===== config.mk =====
export PLATFORM = ihp-sg13g2
export DESIGN_NAME = lrf_stream_sequencer
export DESIGN_NICKNAME = d
export VERILOG_FILES = /design/src/rtl/lrf_pkg.sv /design/src/rtl/lrf_delay_line.sv /design/src/rtl/lrf_stream_sequencer.sv
export SDC_FILE = /design/constraint.sdc
export NUM_CORES = 1
export LEC_CHECK = 0
export ABC_AREA = 1
export BUFFER_PORTS_ARGS = -buffer_cell sg13g2_buf_2
export CORE_UTILIZATION = 31
export CTS_CLUSTER_DIAMETER = 200
export DETAILED_ROUTE_END_ITERATION = 6
export GPL_TIMING_DRIVEN = 0
export PLACE_DENSITY = 0.58
export SETUP_SLACK_MARGIN = 0.3
export SKIP_CTS_REPAIR_TIMING = 1
export SYNTH_ARGS = -nofsm -noshare
export SYNTH_HDL_FRONTEND = slang
export SYNTH_SLANG_ARGS = --single-unit

===== constraint.sdc =====
create_clock -name s_axis_aclk -period 1.4 [get_ports s_axis_aclk]
set_clock_uncertainty 0.2 [all_clocks]
set_input_delay 0.14 -clock s_axis_aclk [delete_from_list [all_inputs] [get_ports s_axis_aclk]]
set_output_delay 0.14 -clock s_axis_aclk [all_outputs]
set_load 0.1 [all_outputs]

===== src/rtl/lrf_pkg.sv =====
// Shared types and sizing helpers for the LRF stream sequencer.
// Frame geometry is derived here so the top and any sub-module agree on counter widths.
package lrf_pkg;

    localparam int MODE_BLOCK   = 0;
    localparam int MODE_SLIDING = 1;

    function automatic int beats_of(input int image_dim, input int pixels_per_beat);
        return image_dim * image_dim / pixels_per_beat;
    endfunction

    function automatic int cnt_width(input int n);
        return (n > 1) ? $clog2(n) : 1;
    endfunction

    typedef struct packed {
        logic valid;
        logic last;
        logic emit;
    } dl_entry_t;

endpackage


===== src/rtl/lrf_delay_line.sv =====
// Clock-enabled shift register with asynchronous clear.
// It tracks beat control bits alongside the fusion datapath so results can be realigned.
module lrf_delay_line #(
    parameter int WIDTH = 3,
    parameter int DEPTH = 4
) (
    input  logic             clk,
    input  logic             rst_n,
    input  logic             ce,
    input  logic [WIDTH-1:0] d,
    output logic [WIDTH-1:0] q
);

    logic [WIDTH-1:0] stages [DEPTH];

    // NOTE: this storage is reset on purpose; a reset must flush in-flight beats,
    // so the usual rule of leaving data arrays unreset does not apply here.
    always_ff @(posedge clk or negedge rst_n) begin
        if (!rst_n) begin
            for (int i = 0; i < DEPTH; i++) stages[i] <= '0;
        end else if (ce) begin
            stages[0] <= d;
            for (int i = 1; i < DEPTH; i++) stages[i] <= stages[i-1];
        end
    end

    assign q = stages[DEPTH-1];

endmodule


===== src/rtl/lrf_stream_sequencer.sv =====
// Frame sequencer for the lucky-region-fusion pipeline: beat/frame counters,
// datapath stall control, and realignment of datapath results onto the output stream.
module lrf_stream_sequencer
    import lrf_pkg::*;
#(
    parameter int PIXELS_PER_BEAT = 16,
    parameter int IMAGE_DIM       = 512,
    parameter int FUSE_COUNT      = 16,
    parameter int MODE            = MODE_BLOCK,
    parameter int DP_LATENCY      = 4,
    parameter int DATA_WIDTH      = 8 * PIXELS_PER_BEAT
) (
    input  logic                  s_axis_aclk,
    input  logic                  s_axis_aresetn,
    input  logic [DATA_WIDTH-1:0] s_axis_tdata,
    input  logic                  s_axis_tvalid,
    input  logic                  s_axis_tlast,
    output logic                  s_axis_tready,
    output logic [DATA_WIDTH-1:0] m_axis_tdata,
    output logic                  m_axis_tvalid,
    output logic                  m_axis_tlast,
    input  logic                  m_axis_tready,
    output logic                  dp_ce,
    output logic                  dp_in_valid,
    output logic [cnt_width(beats_of(IMAGE_DIM, PIXELS_PER_BEAT))-1:0] beat_addr,
    output logic [cnt_width(FUSE_COUNT)-1:0] frame_idx,
    output logic                  first_frame,
    output logic                  window_full,
    input  logic [DATA_WIDTH-1:0] dp_out_data,
    output logic                  err_tlast
);

    localparam int BEATS = beats_of(IMAGE_DIM, PIXELS_PER_BEAT);
    localparam int AW    = cnt_width(BEATS);
    localparam int FW    = cnt_width(FUSE_COUNT);
    localparam logic [AW-1:0] LAST_BEAT  = AW'(BEATS - 1);
    localparam logic [FW-1:0] LAST_FRAME = FW'(FUSE_COUNT - 1);

    logic      rst_done;
    logic      accept;
    logic      at_last_beat;
    logic      frame_end;
    logic      emit;
    logic      unused_tdata;
    dl_entry_t dl_head;
    dl_entry_t dl_tail;

    // Pixel data flows straight into the datapath; only its handshake is sequenced here.
    assign unused_tdata = ^s_axis_tdata;

    assign dp_ce         = ~m_axis_tvalid | m_axis_tready;
    assign s_axis_tready = rst_done & dp_ce;
    assign accept        = s_axis_tvalid & s_axis_tready;
    assign dp_in_valid   = accept;
    assign at_last_beat  = (beat_addr == LAST_BEAT);
    assign frame_end     = at_last_beat | s_axis_tlast;
    assign emit          = (MODE == MODE_SLIDING) ? (window_full | (frame_idx == LAST_FRAME))
                                                  : (frame_idx == LAST_FRAME);

    assign dl_head.valid = accept;
    assign dl_head.last  = frame_end;
    assign dl_head.emit  = emit;

    always_ff @(posedge s_axis_aclk or negedge s_axis_aresetn) begin
        if (!s_axis_aresetn) begin
            rst_done    <= 1'b0;
            beat_addr   <= '0;
            frame_idx   <= '0;
            first_frame <= 1'b1;
            window_full <= 1'b0;
            err_tlast   <= 1'b0;
        end else begin
            rst_done <= 1'b1;
            if (accept) begin
                // An early tlast or a missing one both flag; the frame ends on whichever comes first.
                if (s_axis_tlast != at_last_beat) err_tlast <= 1'b1;
                if (frame_end) begin
                    beat_addr   <= '0;
                    frame_idx   <= (frame_idx == LAST_FRAME) ? '0 : frame_idx + 1'b1;
                    first_frame <= 1'b0;
                    if (frame_idx == LAST_FRAME) window_full <= 1'b1;
                end else begin
                    beat_addr <= beat_addr + 1'b1;
                end
            end
        end
    end

    lrf_delay_line #(
        .WIDTH($bits(dl_entry_t)),
        .DEPTH(DP_LATENCY)
    ) u_delay_line (
        .clk  (s_axis_aclk),
        .rst_n(s_axis_aresetn),
        .ce   (dp_ce),
        .d    (dl_head),
        .q    (dl_tail)
    );

    // A load while the sink accepts keeps tvalid high, giving one beat per cycle.
    always_ff @(posedge s_axis_aclk or negedge s_axis_aresetn) begin
        if (!s_axis_aresetn) begin
            m_axis_tvalid <= 1'b0;
            m_axis_tlast  <= 1'b0;
            m_axis_tdata  <= '0;
        end else if (dp_ce && dl_tail.valid && dl_tail.emit) begin
            m_axis_tvalid <= 1'b1;
            m_axis_tlast  <= dl_tail.last;
            m_axis_tdata  <= dp_out_data;
        end else if (m_axis_tready) begin
            m_axis_tvalid <= 1'b0;
        end
    end

endmodule


Word-level counts from Yosys, hierarchy flattened

Cells that the tools add are included.

Register bits: 164
Latch bits: 0
RAM bits: 0
Memory bits (read-only): 0
Input bits: 261
Output and inout bits: 154
Memories kept: 0

Add/subtract/negate cells: 2
Multiply operators: 0
Div/mod/pow operators: 0
Order comparisons: 0
Equality and inequality tests: 3
Shift-type cells: 0
Multiplexer cells: 4
Bitwise gates (word level): 5
Reduce and logical (&&, ||, !) cells: 6

Operator list:

| cell                                                            | count |
|---|---|
| 14-bit by 1-bit adder with 14-bit output, second input constant | 1 |
| 14-bit equality test, second input constant                     | 1 |
| 14-bit two-way mux                                              | 1 |
| 4-bit by 1-bit adder with 4-bit output, second input constant   | 1 |
| 4-bit equality test, second input constant                      | 1 |
| 4-bit two-way mux                                               | 1 |
| 2-bit AND reduction                                             | 2 |
| 3-bit AND reduction                                             | 1 |
| 1-bit AND                                                       | 2 |
| 1-bit logical AND                                               | 2 |
| 1-bit two-way mux                                               | 2 |
| 1-bit bitwise OR                                                | 2 |
| 2-bit nonzero test                                              | 1 |
| 1-bit inequality test                                           | 1 |
| 1-bit NOT                                                       | 1 |

Longest topological paths before layout

Gate-level depths: netlist of run 1.

Depth after elaboration: 5
Gate-level depth with buffers: 10
Gate-level depth less buffers: 10

Cells and area by module

From an unflattened synthesis of run 1, not the netlist that was laid out.

Cells, all modules: 447
Area total of the unflattened synthesis: 11811.7 um2

By module, submodules not included:

| module               | times used | cells each | area each (um2) | seq. area each (um2) |
|---|---|---|---|---|
| lrf_stream_sequencer | 1          | 393        | 10788.4         | 7446.3 |
| lrf_delay_line       | 1          | 54         | 1023.3          | 587.9 |

Least setup slack after synthesis of run 1

OpenSTA, ideal clock, no wires.

Kind: register -> register
Start point: reg m_axis_tvalid
End point: reg frame_idx[0]
Setup time: 139 ps
Data arrival time: 1380 ps
Setup slack: -319 ps
Stages on the path, launching flop included: 8
Clock period less this slack: 1719 ps
Cell sequence: dfrbpq_1 nand2_2 nand3_1 buf_4 inv_1 nand2_2 buf_4 xnor2_1

Cells in the longest elaborated chain, start to end: 5

Ends and longest elaborated chain:

| item                          | RTL line                    | RTL |
|---|---|---|
| start: declaration            | lrf_stream_sequencer.sv:20  | `output logic m_axis_tvalid,` |
| start signal: assignment      | lrf_stream_sequencer.sv:103 | `m_axis_tvalid <= 1'b0;` |
| start signal: assignment      | lrf_stream_sequencer.sv:107 | `m_axis_tvalid <= 1'b1;` |
| start signal: assignment      | lrf_stream_sequencer.sv:111 | `m_axis_tvalid <= 1'b0;` |
| 1-bit NOT                     | lrf_stream_sequencer.sv:51  | `assign dp_ce = ~m_axis_tvalid \| m_axis_tready;` |
| 1-bit bitwise OR              | lrf_stream_sequencer.sv:51  |  |
| 1-bit AND                     | lrf_stream_sequencer.sv:52  | `assign s_axis_tready = rst_done & dp_ce;` |
| 1-bit AND                     | lrf_stream_sequencer.sv:53  | `assign accept = s_axis_tvalid & s_axis_tready;` |
| named net dp_in_valid         | lrf_stream_sequencer.sv:24  | `output logic dp_in_valid,` |
| 2-bit AND reduction (no line) | n/a                         |  |
| end signal: assignment        | lrf_stream_sequencer.sv:79  | `frame_idx <= (frame_idx == LAST_FRAME) ? '0 : frame_idx + 1'b1;` |
| end: declaration              | lrf_stream_sequencer.sv:26  | `output logic [cnt_width(FUSE_COUNT)-1:0] frame_idx,` |

The timed path passes the listed nets, and every way through them passes these cells.
A chain may end at the register's enable or synchronous reset.

Final worst setup path of run 1

Start point: reg beat_addr[2]
End point: reg frame_idx[3]

Cells in the longest elaborated chain, start to end: 3

Ends and longest elaborated chain:

| item                          | RTL line                   | RTL |
|---|---|---|
| start: declaration            | lrf_stream_sequencer.sv:25 | `output logic [cnt_width(beats_of(IMAGE_DIM, PIXELS_PER_BEAT))-1:0] beat_addr,` |
| start signal: assignment      | lrf_stream_sequencer.sv:83 | `beat_addr <= beat_addr + 1'b1;` |
| 14-bit equality test          | lrf_stream_sequencer.sv:55 | `assign at_last_beat = (beat_addr == LAST_BEAT);` |
| 1-bit bitwise OR              | lrf_stream_sequencer.sv:56 | `assign frame_end = at_last_beat \| s_axis_tlast;` |
| 2-bit AND reduction (no line) | n/a                        |  |

Every way passes these cells.

==> run metrics, run 1 <==
status=finished, violations left; failing checks=hold timing, fanout limit, setup timing; WL/cell=33.8 um; XOR/XNOR Fraction of Synth Area=0.500%; crit path DAT=1490 ps; Final Max Slew Viols=0; DR pass1 iterations=4; slowest CP cell=dfrbpq_2; post-route ant nets=0; RSZ-0062 raised after global routing=yes; most frequent cells in the layout=196 x buf_8, 143 x buf_2, 140 x dfrbpq_1; register area share after synthesis=69.2%; Max VDD drop=14.3 mV; worst-margin pin slew=245 ps; Leakage Power=1190 nW; shortest period the worst path allows=1460 ps; Starting Density=31.8%; H-tree levels=5; crit-path max FO=8; clk root buf=buf_8; Yosys reg bits=164; Cells after Synth=434; cells along the critical path=nand2_1 -> nor2_2 -> nand3_1 -> nor2b_2 -> nand3_1 -> nand2_2 -> nand2_2 -> buf_8 -> buf_16 -> o21ai_1; n_diodes=0; core footprint=36500 sq um; routability cong.=0.598; Tap Count=0; simple logic cell fraction of the synthesized area=5.75%; CTS tree=built; Setup crit start kind=flip-flop; Starting DRT DRC Count=251; CTS sink cnt=164; Synth Warn #=1; post-DP HPWL=22100 um; global-route wire length before repair=39800 um; count of final hold-check violations=8; post-synth cell types=24; cts bufs inserted=49; cell row count=50; clk slew on worst S/H paths=30 ps; Max Clk Rate=685 MHz; commonest non-fill, non-tap cell in the layout=buf_8; total power=17.3 mW; endpoints failing setup=16; Slowest Stage Delay on Critical Path=200 ps; Hold WC Path Type=primary input to flip-flop; Setup CP Type=flip-flop to flip-flop; Hold Worst Slack=-53.5 ps; Setup WS pre-CTS=-741 ps; Die X-Extent=229 um; worst setup margin=-58.8 ps; complex-gate fraction of the synthesized area=1.31%; share of layout cells above drive strength 1=45.8%; pin count of the biggest net entering global routing=17; latest clock arrival within the worst-skew pair=370 ps; Syn-to-layout area delta=96.1%; drt drc=0; critical path capture point type=flip-flop; overall routed net length=34000 um; gr ovfl total=0; mux cell area share after synthesis=20.6%; Die Area=52200 sq um; initial antenna violation count=0; syn nets=695; Die Span Y=229 um; max-fanout violation count=1; vias in the first global route=5285; Max Cap Violations=0; Ports=415; vias after detailed routing=5353; fin nets=1262; largest family of logic cells by synthesized area=multiplexers; PwrDens=758 nW/um^2; Mapped Avg Cell Area=26.8 sq um; Max Root-Sink Buffers=3; GRT Util Overall=6.80%; port bufs=286; worst path required time=1430 ps; period utilisation layout=104%; slew margin rel.=90.2%; Vias per Instance=5.32; Mapped Area=11600 sq um
-- worst max-delay path: cells and delay by family, from the launching register on --
kind	cells	cell delay [ps]
compound gates	1	90
flops	1	200
buf+inv	2	170
simple gates	7	660
-- power breakdown --
part           switching (mW)  internal (mW)  total (mW)
Sequential              0.404           7.10        7.51
Clock                    1.59           3.42        5.01
Combinational            2.82           1.93        4.76
-- layer usage --
layer	GRT usage, %	routed length, um
Metal4	0.0587	475
Metal5	0	0
Metal3	11.7	13800
Metal2	15.9	19600
-- per-stage QoR --
stage               TNS [ps]  instances  area, sq um  utilization (%)  hold slack (ps)
floorplan               -172        434        12200                -             37.0
global placement     -175760        720        14800             40.6             78.4
detailed placement    -53380        766        15100             41.5             78.4
CTS                   -45110        822        16700             45.7             -264
global route           -4180       1006        22800             62.5            -42.6
finish                  -317       1006        22800             62.5            -53.5
-- synth_stat cells --
cell type  instances  area, sq um
dfrbpq_1         164         8030
inv_1             19          103
a21oi_1            4         36.3
nor2b_2            4         50.8
nand2_1           23          167
buf_1              7         50.8
xor2_1             2         29.0
buf_4              2         29.0
buf_8              1         23.6
o21ai_1           10         90.7
nor2b_1            5         45.4
buf_2             10         90.7
nand2b_1           1         9.07
mux2_1           132         2400
nor3_2             1         16.3
nor4_1             1         10.9
nand3_1            7         63.5
nand2b_2           1         14.5
a21o_1             2         25.4
nand2_2            5         54.4
nor3_1            10         90.7
xnor2_1            2         29.0
nor2_1            20          145
tiehi              1         7.26
-- cell families after synthesis --
kind of cell,Yosys count
multiplexers,132
AO/OA/AOI/OAI,16
other,1
AND/OR/NAND/NOR,78
flip-flops,164
XOR/XNOR,4
buffers and inverters,39
-- flip-flops by register name (all words and copies together) (netlist names) --
name                 flops
beat_addr               14
err_tlast                1
first_frame              1
frame_idx                4
m_axis_tdata           128
m_axis_tlast             1
m_axis_tvalid            1
rst_done                 1
u_delay_line.q           3
u_delay_line.stages      9
window_full              1
-- path summary, 6_finish.rpt --
| kind | cells after the start | slack, ps | startpoint | end |
|---|---|---|---|---|
| min in group asynchronous | 3 | 50 | s_axis_aresetn | m_axis_tdata[112] |
| max in group asynchronous | 5 | 400 | s_axis_aresetn | m_axis_tdata[43] |
| worst min-delay path | 6 | -50 | s_axis_tvalid | beat_addr[11] |
| worst min register to register | 2 | 90 | u_delay_line.stages[9] | u_delay_line.stages[6] |
| worst max-delay path | 10 | -60 | beat_addr[2] | frame_idx[3] |
| worst max register to register | 10 | -60 | beat_addr[2] | frame_idx[3] |
-- layout make-up --
class | count | area, sq um
inverter | 19 | 138
clock inverter | 4 | 21.8
clock buffer | 52 | 1530
tie | 1 | 7.26
fill | 1534 | 13700
multi-input combinational | 230 | 3370
buffer | 20 | 760
timing repair buffer | 516 | 8880
sequential | 164 | 8080
(Power assumes the default switching activity.)
==> run 2: changes to the inputs <==
--- a/config.mk
+++ b/config.mk
@@ -7,11 +7,12 @@
 export LEC_CHECK = 0
 export ABC_AREA = 1
 export BUFFER_PORTS_ARGS = -buffer_cell sg13g2_buf_2
+export CORE_MARGIN = 35
 export CORE_UTILIZATION = 31
 export CTS_CLUSTER_DIAMETER = 200
 export DETAILED_ROUTE_END_ITERATION = 6
 export GPL_TIMING_DRIVEN = 0
-export PLACE_DENSITY = 0.58
+export PLACE_DENSITY = 0.6
 export SETUP_SLACK_MARGIN = 0.3
 export SKIP_CTS_REPAIR_TIMING = 1
 export SYNTH_ARGS = -nofsm -noshare
==> run 2 against run 1 <==
The flow still finishes with violations (hold timing, fanout limit, setup timing); power up 1.9%; combinational power up 4.4%; flip-flop and latch count unchanged; final cell count up 0.99%; highest routed layer unchanged.
==> run metrics, run 2 (same netlist as run 1, synthesis figures left out) <==
global-route wire length before repair=45500 um (+14%); final core occ=63.5% (+1.0 points); status=finished, violations left; Tap Count=0 (unchanged); overall routed net length=42000 um (+24%); top flop regs=m_axis_tdata (128), beat_addr (14), u_delay_line.stages (9); Ports=415 (unchanged); GRT Util Overall=6.10% (-0.70 points); shortest period the worst path allows=1480 ps (+20.9 ps); WL/cell=41.3 um (+22%); Vias per Instance=5.61 (+5.4%); Filler cells=1483 (-3.3%); core footprint=36600 sq um (+0.25%); total power=17.6 mW (+1.9%); Die X-Extent=264 um (+15%); Metal2 Wirelength=24200 um (+23%); Syn-to-layout area delta=99.9%; gr ovfl total=0 (unchanged); Metal4 Routed Length=610 um (+28%); slowest CP cell=dfrbpq_2; fin nets=1272 (+0.79%); Setup crit start kind=flip-flop; clk slew on worst S/H paths=30 ps (about the same); Die Span Y=264 um (+15%); Max Root-Sink Buffers=3 (unchanged); Slowest Stage Delay on Critical Path=200 ps (about the same); Starting DRT DRC Count=341 (+36%); n_diodes=0 (unchanged); initial antenna violation count=0 (unchanged); Leakage Power=1190 nW (-0.14%); most frequent CP cell=nand2_2; period utilisation layout=106% (+1.5 points); Starting Density=31.8% (-0.079 points); PwrDens=758 nW/um^2 (about the same); Final Max Slew Viols=0 (unchanged); share of layout cells above drive strength 1=53.0% (+7.1 points); Setup WS pre-CTS=-866 ps (-124 ps); CTS sink cnt=164 (unchanged); RSZ-0062 raised after global routing=yes; drt drc=0 (unchanged); port bufs=286 (unchanged); cts bufs inserted=49 (unchanged); worst setup margin=-79.8 ps (-20.9 ps); critical path capture point type=flip-flop; cell row count=50 (unchanged); failing checks=hold timing, fanout limit, setup timing; post-route ant nets=0 (unchanged); max-fanout violation count=1 (unchanged); Max Clk Rate=676 MHz (-1.4%); dpl cells=765 (-0.13%); post-DP HPWL=27900 um (+26%); crit path DAT=1530 ps (+40 ps); Largest Register=m_axis_tdata; Hold Worst Slack=-92.6 ps (-39.0 ps); Setup TNS=-935 ps (-618 ps); Max Cap Violations=0 (unchanged); slew margin rel.=89.1% (-1.1 points); max reg flops=128 (unchanged); Die Area=69500 sq um (+33%); vias in the first global route=5246 (-0.74%); Hold WC Path Type=primary input to flip-flop; DR pass1 iterations=4 (unchanged); worst-margin pin slew=272 ps (+26.6 ps); routability cong.=0.610 (+1.9%); pin count of the biggest net entering global routing=17 (unchanged); crit-path max FO=8 (unchanged); count of final hold-check violations=10 (+2); DR WL Metal3=17200 um (+24%); vias after detailed routing=5699 (+6.5%); H-tree levels=5 (unchanged); clk root buf=buf_8; endpoints failing setup=16 (unchanged); Cell Count, Final, Fillers Out=1016 (+0.99%); cells along the critical path=nand2_2 -> nor2_2 -> nand3_1 -> nor2b_2 -> nand3_1 -> nand2_2 -> nand2_2 -> buf_8 -> buf_16 -> buf_1 -> nand2_2; Max VDD drop=14.8 mV (+3.3%); CTS tree=built; commonest non-fill, non-tap cell in the layout=buf_8; Setup CP Type=flip-flop to flip-flop; most frequent cells in the layout=191 x buf_8, 149 x buf_2, 132 x mux2_1; worst path required time=1450 ps (+20 ps); latest clock arrival within the worst-skew pair=370 ps (about the same)
[run 2: cell count changes in the layout (fill, tap and decap cells not counted), sizes merged]
cell / delta
buf: +9
dlygate4sd3: +1
[run 2: path summary, 6_finish.rpt]
| check | from | to | slack [ps] | cells past startpoint |
|---|---|---|---|---|
| min | s_axis_tvalid | u_delay_line.stages[11] | -90 | 5 |
| min reg2reg | u_delay_line.stages[6] | u_delay_line.stages[3] | 80 | 2 |
| min in group asynchronous | s_axis_aresetn | m_axis_tdata[120] | -10 | 2 |
| max in group asynchronous | s_axis_aresetn | m_axis_tdata[20] | 390 | 4 |
| max | beat_addr[8] | first_frame | -80 | 11 |
| max reg2reg | beat_addr[8] | first_frame | -80 | 11 |
[run 2: stage by stage]
stage                     instance area (sq um)  hold slack, ps
after floorplan                           12200            37.0
after global placement                    14800            75.6
after detailed placement                  15100            78.0
after CTS                                 16700            -275
after global routing                      23200            -111
final                                     23200           -92.6
[run 2: cell type report]
class,count,area [sq um],area share [%]
multi-input cells,230,3380,14.6
flip-flops and latches,164,8200,35.3
repair buffers,526,9210,39.7
tie cells,1,7.26,0.0313
clock buffers,52,1530,6.57
inverters,19,122,0.524
plain buffers,20,751,3.24
clock inverters,4,21.8,0.0938
[run 2: routing by layer]
layer | vias up | GRT usage, % | part of all wire, %
Metal1 | 2784 | - | -
Metal2 | 2816 | 14.2 | 58
Metal3 | 99 | 10.6 | 41
Metal4 | 0 | 0 | 1.5
Metal5 | - | 0 | 0
[run 2: critical path, delay by kind of cell, from the launching register on]
kind	cells	cell delay [ps]
buffers and inverters	3	240
and+or+nand+nor	8	700
DFF	1	200
[run 2: power by group]
group	total [mW]	internal, mW	switching [mW]
registers	7.61	7.18	0.423
logic	4.97	2.04	2.93
clock network	5.02	3.42	1.60
==> run 3: changes to the inputs <==
--- a/config.mk
+++ b/config.mk
@@ -5,14 +5,14 @@
 export SDC_FILE = /design/constraint.sdc
 export NUM_CORES = 1
 export LEC_CHECK = 0
-export ABC_AREA = 1
 export BUFFER_PORTS_ARGS = -buffer_cell sg13g2_buf_2
+export CAP_MARGIN = 20
 export CORE_MARGIN = 35
 export CORE_UTILIZATION = 31
 export CTS_CLUSTER_DIAMETER = 200
 export DETAILED_ROUTE_END_ITERATION = 6
 export GPL_TIMING_DRIVEN = 0
-export PLACE_DENSITY = 0.6
+export PLACE_DENSITY = 0.62
 export SETUP_SLACK_MARGIN = 0.3
 export SKIP_CTS_REPAIR_TIMING = 1
 export SYNTH_ARGS = -nofsm -noshare
==> run 3 against run 2 <==
The run still ends with hold timing, fanout limit, setup timing unresolved; hold slack improved by 34 ps; first-iteration DRC count decreased by 26%; clock power increased by 0.8%; via count increased by 4.1%; register-to-register slack improved by 20 ps; die area increased by 2.4%; wire length increased by 4.2%; sequential share of layout area decreased by 1.1 points; worst setup slack improved by 17 ps; cell area increased by 2.2%; utilization decreased by 0.81 points; critical path depth decreased by 5; largest power group is now combinational cells.
==> run metrics, run 3 <==
max reg flops=128 (unchanged); Hold Path Stages=5 (unchanged); top flop regs=m_axis_tdata (128), beat_addr (14), u_delay_line.stages (9); pin count of the biggest net entering global routing=17 (unchanged); PwrDens=1310 nW/um^2 (+73%); cts bufs inserted=49 (unchanged); core footprint=37800 sq um (+3.5%); global-route wire length before repair=48500 um (+6.6%); failing checks=hold timing, fanout limit, setup timing; most frequent cells in the layout=194 x buf_8, 142 x buf_2, 141 x mux2_1; Largest Register=m_axis_tdata; vias after detailed routing=5930 (+4.1%); DR pass1 iterations=4 (unchanged); worst setup margin=-62.3 ps (+17.5 ps); routability cong.=0.593 (-2.8%); reg2reg path depth=8 (-3); Cells after Synth=444 (+2.3%); CTS tree=built; GRT Util Overall=6.34% (+0.23 points); Die Area=71100 sq um (+2.4%); most common cell in the netlist=dfrbpq_1; Mapped Area=12000 sq um (+3.2%); Max Clk Rate=684 MHz (+1.2%); Final Max Slew Viols=0 (unchanged); critical path capture point type=output pin; Starting DRT DRC Count=254 (-26%); vias in the first global route=5365 (+2.3%); register area share after synthesis=67.0% (-2.2 points); worst path required time=1060 ps (-390 ps); endpoints failing setup=7 (-9); ys flop type=dfrbpq_1; slew margin rel.=89.9% (+0.76 points); final core occ=62.7% (-0.81 points); commonest non-fill, non-tap cell in the layout=buf_8; RSZ-0062 raised after global routing=yes; Setup TNS=-280 ps (+656 ps); post-synth cell types=30 (+25%); n_diodes=0 (unchanged); fin nets=1289 (+1.3%); port bufs=285 (-0.35%); top post-synthesis cells by count=164 x dfrbpq_1, 141 x mux2_1, 28 x o21ai_1; Hold WC Path Type=primary input to flip-flop; crit path DAT=1120 ps (-410 ps); Max VDD drop=20.5 mV (+38%); post-synth top area share=67.0% (-2.2 points); period utilisation layout=104% (-1.2 points); worst-margin pin slew=253 ps (-19.1 ps); initial antenna violation count=1 (+1); shortest period the worst path allows=1460 ps (-17.5 ps); CTS sink cnt=164 (unchanged); Syn-to-layout area delta=97.9%; Synth area leaders=dfrbpq_1 67%, mux2_1 21%, o21ai_1 2.1%, buf_2 1.3%, nand3_1 0.91%; syn nets=705 (+1.4%); Die Span Y=267 um (+1.2%); clk slew on worst S/H paths=30 ps (about the same); post-DP HPWL=28500 um (+2.3%); Mapped Avg Cell Area=27.0 sq um (+0.92%); Die X-Extent=267 um (+1.2%); clk root buf=buf_8; cell row count=51 (+2.0%); Tap Count=0 (unchanged); drt drc=0 (unchanged); crit-path max FO=4 (-4); Max Root-Sink Buffers=3 (unchanged); post-route ant nets=0 (unchanged); Setup WS pre-CTS=-800 ps (+66.0 ps); max-fanout violation count=1 (unchanged); Setup crit start kind=flip-flop; Ports=415 (unchanged); status=finished, violations left; WL/cell=42.4 um (+2.6%); Max Cap Violations=0 (unchanged); Vias per Instance=5.75 (+2.4%); gr ovfl total=0 (unchanged); Hold Worst Slack=-58.6 ps (+34.0 ps); overall routed net length=43700 um (+4.2%); latest clock arrival within the worst-skew pair=380 ps (about the same); H-tree levels=5 (unchanged); Starting Density=31.7% (-0.082 points); Setup CP Type=flip-flop to output pin; Leakage Power=1250 nW (+5.1%); post-synth top area cell=dfrbpq_1; Yosys reg bits=164 (unchanged); design area=23700 sq um (+2.2%); post-place instance area=15600 sq um (+2.8%); count of final hold-check violations=2 (-8); share of layout cells above drive strength 1=45.3% (-7.6 points); Synth Warn #=1 (unchanged)
## run 3: cell types whose count changed after synthesis, moves of 5 or more
| cell | before | now |
|---|---|---|
| nor2_1 | 20 | 2 |
| o21ai_1 | 10 | 28 |
| nand2_1 | 23 | 11 |
| inv_1 | 19 | 9 |
| mux2_1 | 132 | 141 |
| nand4_1 | 0 | 8 |
| nor3_1 | 10 | 2 |
| buf_2 | 10 | 17 |
| and2_1 | 0 | 5 |
| and3_1 | 0 | 5 |
| nand2_2 | 5 | 0 |
| nand3_1 | 7 | 12 |
| nor2b_1 | 5 | 0 |
## run 3: cells by family after synthesis
| family | after synthesis | synth area share [%] |
|---|---|---|
| AO/OA/AOI/OAI | 39 | 3.06 |
| XOR/XNOR | 1 | 0.121 |
| buffers and inverters | 37 | 3.24 |
| flip-flops | 164 | 67.0 |
| multiplexers | 141 | 21.3 |
| other | 1 | 0.0605 |
| AND/OR/NAND/NOR | 61 | 5.18 |
## run 3: cell type report
type                       count  area [sq um]
tie                            1          7.26
fill                        1596         14100
timing repair buffer         533          9510
clock inverter                 4          21.8
sequential                   164          8110
clock buffer                  51          1520
inverter                      10          90.7
multi-input combinational    242          3580
buffer                        27           885
## run 3: path summary, 6_finish.rpt
| path | startpoint | slack [ps] | endpoint |
|---|---|---|---|
| hold / removal | m_axis_tready | -60 | u_delay_line.q[0] |
| hold reg to reg | u_delay_line.stages[9] | 80 | u_delay_line.stages[9] |
| min in group asynchronous | s_axis_aresetn | 120 | m_axis_tdata[97] |
| setup reg to reg | beat_addr[0] | -60 | window_full |
| setup / recovery | m_axis_tvalid | -60 | dp_ce |
| max in group asynchronous | s_axis_aresetn | 350 | m_axis_tdata[89] |
## run 3: metrics by stage
| stage | std cells | total power [mW] |
|---|---|---|
| after CTS | 835 | 26.4 |
| final | 1032 | 31.2 |
| after floorplan | 444 | 18.6 |
| after global routing | 1032 | 32.0 |
| after global placement | 729 | 21.2 |
| after detailed placement | 780 | 21.3 |
## run 3: worst max-delay path, cell delays in order (launching register included)
cell and delay, ps:
dfrbpq_2 190, nor2b_2 160, inv_4 60, buf_16 80, buf_16 70, buf_2 100, buf_16 100
## run 3: metal layers
layer   vias to the layer above  GRT usage (%)  wire length, um
Metal1                     2904              -                -
Metal3                       96           10.6            17600
Metal4                        2              0              791
Metal5                        -              0               21
Metal2                     2928           15.1            25300
## run 3: power by group
part / internal (mW) / switching [mW] / total [mW]
Clock: 3.42 / 1.65 / 5.06
Sequential: 9.25 / 1.25 / 10.5
Combinational: 6.72 / 8.88 / 15.6
